## config.mk

```make
export PLATFORM = ihp-sg13g2
export DESIGN_NAME = mac_dot_flat
export DESIGN_NICKNAME = d
export VERILOG_FILES = /design/src/rtl/mac_dot_if.sv /design/src/rtl/mac_dot.sv /design/src/flat_wrapper.sv
export SDC_FILE = /design/constraint.sdc
export NUM_CORES = 1
export LEC_CHECK = 0
export BUFFER_PORTS_ARGS = -buffer_cell sg13g2_buf_2
export CAP_MARGIN = 30
export CORE_MARGIN = 25
export CORE_UTILIZATION = 31
export DETAILED_ROUTE_END_ITERATION = 12
export PLACE_DENSITY = 0.48
export SLEW_MARGIN = 20
export SYNTH_ARGS = -nofsm -noshare
export SYNTH_HDL_FRONTEND = slang
export SYNTH_SLANG_ARGS = --single-unit
```

## constraint.sdc

```tcl
create_clock -name clk -period 3.6 [get_ports clk]
set_input_delay 0.72 -clock clk [delete_from_list [all_inputs] [get_ports clk]]
set_output_delay 0.72 -clock clk [all_outputs]
set_load 0.05 [all_outputs]
```

## src/rtl/mac_dot_if.sv

```systemverilog
// mac_dot_if: operand stream and result handshake bundle for mac_dot.
interface mac_dot_if #(
  parameter int A_W   = 8,
  parameter int B_W   = 8,
  parameter int ACC_W = 26
);
  logic                    in_vld;
  logic                    in_rdy;
  logic signed [A_W-1:0]   a;
  logic signed [B_W-1:0]   b;
  logic                    out_vld;
  logic                    out_rdy;
  logic signed [ACC_W-1:0] acc_out;
  logic                    ovf;
  modport master (output in_vld, a, b, out_rdy, input in_rdy, out_vld, acc_out, ovf);
  modport slave  (input in_vld, a, b, out_rdy, output in_rdy, out_vld, acc_out, ovf);
endinterface

```

## src/rtl/mac_dot.sv

```systemverilog
// mac_dot: streaming signed dot-product MAC, multiply then accumulate stages, held result register.
// Define SATURATE_EN for clamping adds with a sticky per-vector ovf flag; otherwise adds wrap.
module mac_dot #(
  parameter int A_W   = 8,
  parameter int B_W   = 8,
  parameter int ACC_W = 26,
  parameter int LEN   = 16
) (
  input logic      clk,
  input logic      rst,
  input logic      clr,
  mac_dot_if.slave io
);
  localparam int P_W = A_W + B_W;
  localparam int C_W = LEN > 1 ? $clog2(LEN) : 1;
  if (ACC_W < A_W + B_W) begin : g_acc_w_chk
    $error("mac_dot: ACC_W must be at least A_W+B_W");
  end
  logic [C_W-1:0]          cnt_q, cnt_d;
  logic signed [P_W-1:0]   p_q, p_d;
  logic                    p_vld_q, p_vld_d, p_last_q, p_last_d;
  logic signed [ACC_W-1:0] acc_q, acc_d, acc_out_q, acc_out_d, sum;
  logic                    out_vld_q, out_vld_d;
  logic                    stall, take, add;
  assign stall     = out_vld_q && !io.out_rdy;
  assign io.in_rdy = !rst && !clr && !stall;
  assign take      = io.in_vld && io.in_rdy;
  assign add       = p_vld_q && !stall && !clr;
`ifdef SATURATE_EN
  logic signed [ACC_W:0] wide;
  logic                  clamp, sat_q, sat_d, ovf_q, ovf_d;
  always_comb begin
    wide  = (ACC_W+1)'(acc_q) + (ACC_W+1)'(p_q);
    clamp = wide[ACC_W] != wide[ACC_W-1];
    sum   = clamp ? {wide[ACC_W], {(ACC_W-1){~wide[ACC_W]}}} : wide[ACC_W-1:0];
    sat_d = clr ? 1'b0 : add ? !p_last_q && (sat_q || clamp) : sat_q;
    ovf_d = add && p_last_q ? sat_q || clamp : ovf_q;
  end
  always_ff @(posedge clk) begin
    sat_q <= rst ? 1'b0 : sat_d;
    ovf_q <= rst ? 1'b0 : ovf_d;
  end
  assign io.ovf = ovf_q;
`else
  assign sum    = acc_q + ACC_W'(p_q);
  assign io.ovf = 1'b0;
`endif
  always_comb begin
    cnt_d     = cnt_q;
    p_d       = p_q;
    p_vld_d   = p_vld_q;
    p_last_d  = p_last_q;
    acc_d     = acc_q;
    acc_out_d = acc_out_q;
    out_vld_d = stall;
    if (clr) begin
      cnt_d   = '0;
      p_vld_d = 1'b0;
      acc_d   = '0;
    end else if (!stall) begin
      p_vld_d = take;
      if (take) begin
        p_d      = P_W'(io.a) * P_W'(io.b);
        p_last_d = cnt_q == C_W'(LEN - 1);
        cnt_d    = p_last_d ? '0 : cnt_q + C_W'(1);
      end
    end
    // the final product of a vector bypasses acc straight into the held result
    if (add) begin
      acc_d = p_last_q ? '0 : sum;
      if (p_last_q) begin
        acc_out_d = sum;
        out_vld_d = 1'b1;
      end
    end
  end
  always_ff @(posedge clk) begin
    if (rst) begin
      cnt_q     <= '0;
      p_q       <= '0;
      p_vld_q   <= 1'b0;
      p_last_q  <= 1'b0;
      acc_q     <= '0;
      acc_out_q <= '0;
      out_vld_q <= 1'b0;
    end else begin
      cnt_q     <= cnt_d;
      p_q       <= p_d;
      p_vld_q   <= p_vld_d;
      p_last_q  <= p_last_d;
      acc_q     <= acc_d;
      acc_out_q <= acc_out_d;
      out_vld_q <= out_vld_d;
    end
  end
  assign io.out_vld = out_vld_q;
  assign io.acc_out = acc_out_q;
endmodule
```

## src/flat_wrapper.sv

```systemverilog
// flat-port wrapper written by rule: the top's interface ports become plain ports
module mac_dot_flat 
#(
  parameter int A_W   = 8,
  parameter int B_W   = 8,
  parameter int ACC_W = 26,
  parameter int LEN   = 16
)
  (clk, rst, clr, io_in_vld, io_a, io_b, io_out_rdy, io_in_rdy, io_out_vld, io_acc_out, io_ovf);
  mac_dot_if #(.A_W(A_W), .B_W(B_W), .ACC_W(ACC_W)) io_i ();
  input logic clk;
  input logic rst;
  input logic clr;
  input wire logic [$bits(io_i.in_vld)-1:0] io_in_vld;
  input wire logic [$bits(io_i.a)-1:0] io_a;
  input wire logic [$bits(io_i.b)-1:0] io_b;
  input wire logic [$bits(io_i.out_rdy)-1:0] io_out_rdy;
  output wire logic [$bits(io_i.in_rdy)-1:0] io_in_rdy;
  output wire logic [$bits(io_i.out_vld)-1:0] io_out_vld;
  output wire logic [$bits(io_i.acc_out)-1:0] io_acc_out;
  output wire logic [$bits(io_i.ovf)-1:0] io_ovf;
  assign io_i.in_vld = io_in_vld;
  assign io_i.a = io_a;
  assign io_i.b = io_b;
  assign io_i.out_rdy = io_out_rdy;
  assign io_in_rdy = io_i.in_rdy;
  assign io_out_vld = io_i.out_vld;
  assign io_acc_out = io_i.acc_out;
  assign io_ovf = io_i.ovf;
  mac_dot #(.A_W(A_W), .B_W(B_W), .ACC_W(ACC_W), .LEN(LEN)) u_core (.clk(clk), .rst(rst), .clr(clr), .io(io_i));
endmodule
```

==> summary.txt <==
Routing
  – Via Count: 6669
  – Detailed Route Iter0 Violations: between 300 and 400
  – Drt drc: 0
  – WL final: 24.7 mm
  – First-pass detailed-route iteration total: 4
  – Drt wl/cell: 21.2 µm
  – Drt via density: 5.73
  – Final ANT Viol Nets: 0

Placement
  – GPL Wtd Cong: roughly 0.50
  – HPWL after DPL: 20.2 mm
  – Placed cell count: 1142
  – Port Buf Inserts: 48
  – Placed Instance Area: 13800 µm²

Worst setup path
  – Arr. time, crit path: 3360 ps
  – CP Launch Type: primary input
  – Worst-path cell chain: buf_2, buf_1, buf_1, nand2_1, xor2_1, xnor2_1, nor2b_2, nand2b_1, a21oi_1, a221oi_1, nor2_2, nand3_1, and4_2, o21ai_1, o21ai_1, or2_1, a221oi_1, or3_1, a21o_1, a21oi_2
  – Worst Path Max Fanout: 7
  – Req. time, crit path: roughly 3800 ps
  – Critical path origin: io_a[1]
  – CP Class: primary input to flop
  – Crit. End Element: flop
  – Critical path's slowest cell: o21ai_1
  – Reg2reg start: u_core.p_q[0]
  – Crit path largest cell delay: 240 ps
  – Reg2reg setup slack: 740 ps

Final layout
  – Share of cells above drive strength 1: 7.65%
  – Layout fillers: about 2800
  – Design area: ~15000 µm²
  – Area of the multi-input gates: about 8400 µm²
  – Syn-to-layout area delta: 9.97%
  – Antenna diodes: 0
  – Commonest cells after routing, fill and taps aside: nor2_1 (132), nand2_1 (112), o21ai_1 (95), xnor2_1 (93), a21oi_1 (93)
  – Nets: 1182
  – Layout Cells excl Fill: 1164
  – Most common cell after layout, fill and taps aside: nor2_1
  – Register area: 3670 µm²

Worst hold path
  – HP Class: flop to flop
  – Hold Startpoint: u_core.io.acc_out[19]

Clock tree
  – Post-cts repair resize count: 0
  – CTS Hold Bufs: 0
  – TritonCTS clock tree: done
  – Clk root buf: buf_8
  – Skew-Pair Late Insertion Delay: 300 ps
  – Sink Count: 75
  – Postcts setup bufs: 0
  – CTS clk-pin slew, worst paths: 30 ps
  – H-tree levels: 4
  – Clock tree buffer depth: 2
  – CTS buffer count: 17

Global route
  – Tot GR Track Use: under 10%
  – Vias in the first global route: 6688
  – Initial antenna violation count: 0
  – Global route total overflow: 0
  – First-pass GRT wire length: ~40 mm
  – Largest net degree at the start of global routing: 17

Run status
  – Failing checks: max-fanout violations
  – Status: finished with violations

Floorplanning
  – I/O pin total: 50
  – FP Rows: 54
  – Num tapcells: 0
  – Core footprint: between 40000 and 50000 µm²
  – Initial Util: a little under a third
  – DIE WIDTH: 257 µm
  – DIE HEIGHT: 257 µm
  – Die Footprint: 66100 µm²

Synth
  – Yosys reg bits: 75
  – Register area share after synthesis: 27.7%
  – Synth warnings: 1
  – Post-synth top area share: 27.7%
  – Post-Synthesis Cell Area: approximately 13000 µm²
  – Cell count after synthesis: roughly 1000
  – Synth cell types: 38
  – Synthesized area per cell: 12.9 µm²
  – Area contributors post-synth: dfrbpq_1 (28%), xnor2_1 (10%), nor2_1 (7.2%)
  – Post-synth top area cell: dfrbpq_1

Timing
  – Max-fanout violation count: 1
  – Max_slew headroom: 86.4%
  – Post-Route Setup TNS: 0 ps
  – Period utilization: 88.7%
  – Max Transition Viols Final: 0
  – Worst hold slack: around 300 ps
  – Final hold vios: 0
  – Peak Freq: 313 MHz
  – Min Tclk post-route: about 3200 ps
  – Layout Skew: 5.27 ps
  – Worst-margin pin slew: 340 ps
  – # setup viols final: 0
  – Unrepaired setup endpoints after global routing: false

Run
  – # Max-Cap Violations: 0

Power and ir drop
  – Tot Pwr: between 2 and 3 mW
  – Logic pwr share: 28.1%
  – Clock network power share: roughly a third
  – P_int: 2.18 mW
  – Worst vdd ir: 3.36 mV
  – PD cells: 204 nW/µm²
  – Sw power: 796 µW
  – Sw Share: 26.7%
  – P_leak: 1770 nW
  – Sequential share of power: 39.8%
[cell type report]
class                   instances  area share [%]
clock buffers                  17            5.13
clock inverters                 5           0.186
inverters                      29            1.09
multi-input cells             836            57.7
flip-flops and latches         75            25.1
tie cells                      76            3.77
repair buffers                126            6.95
[cell usage after synthesis, drive strengths merged]
library cell and instances:
and4 1, nor2 133, or4 1, nor3 28, nand2 117, a221oi 12, o21ai 95, nand4 9
mux2 14, xnor2 93, nand3 20, a21o 24, nand2b 28, nor2b 19, or3 4, buf 85
a22oi 23, inv 29, tiehi 1, or2 18, xor2 51, tielo 1, and2 22, dfrbpq 75
nand3b 21, nor4 2, a21oi 101
[through the flow]
stage / worst slack [ps] / util [%]
final: 408 / 34.7
after global routing: 123 / 34.7
after CTS: 440 / 34.7
after detailed placement: 132 / 32.8
after global placement: 182 / 32.8
after floorplan: 622 / -
[power by group through the flow]
stage	sequential, mW	combinational, mW	clock, mW
after floorplan	1.19	0.722	0
after global placement	1.20	0.838	0
after detailed placement	1.20	0.843	0
after CTS	1.19	0.846	0.980
after global routing	1.19	0.943	1.02
final	1.18	0.836	0.957
[path summary, 6_finish.rpt]
| path | to | cells past startpoint |
|---|---|---|
| max | u_core.p_q[14] | 20 |
| min | u_core.io.acc_out[19] | 2 |
| max reg2reg | u_core.io.acc_out[25] | 18 |
| min reg2reg | u_core.io.acc_out[19] | 2 |
[registers in the layout, indices dropped and copies added (netlist names)]
name / count
u_core.io.out_vld: 1
u_core.p_last_q: 1
u_core.acc_q: 26
u_core.p_q: 16
u_core.p_vld_q: 1
u_core.cnt_q: 4
u_core.io.acc_out: 26
[routing by layer]
layer	share of wire (%)	routed length [µm]	global-route usage, %
Metal2	52	12700	11.7
Metal3	47	11700	8.69
Metal4	1.1	275	0
Metal5	0	0	0
[cells by family (layout without fill, tap and decap cells)]
group,Yosys count,in the layout,synth area share (%)
other,2,76,0.109
AND/OR/NAND/NOR,423,423,26.6
multiplexers,14,14,1.91
XOR/XNOR,144,144,15.7
buffers and inverters,114,177,8.77
flip-flops,75,75,27.7
AO/OA/AOI/OAI,255,255,19.2
[critical path, delay by kind of cell]
family	cells	cell delay, ps
buffers and inverters	3	380
and+or+nand+nor	8	990
AOI/OAI and AO/OA	7	1000
xor gates and xnor gates	2	270
Power figures use the tool's default switching activity.
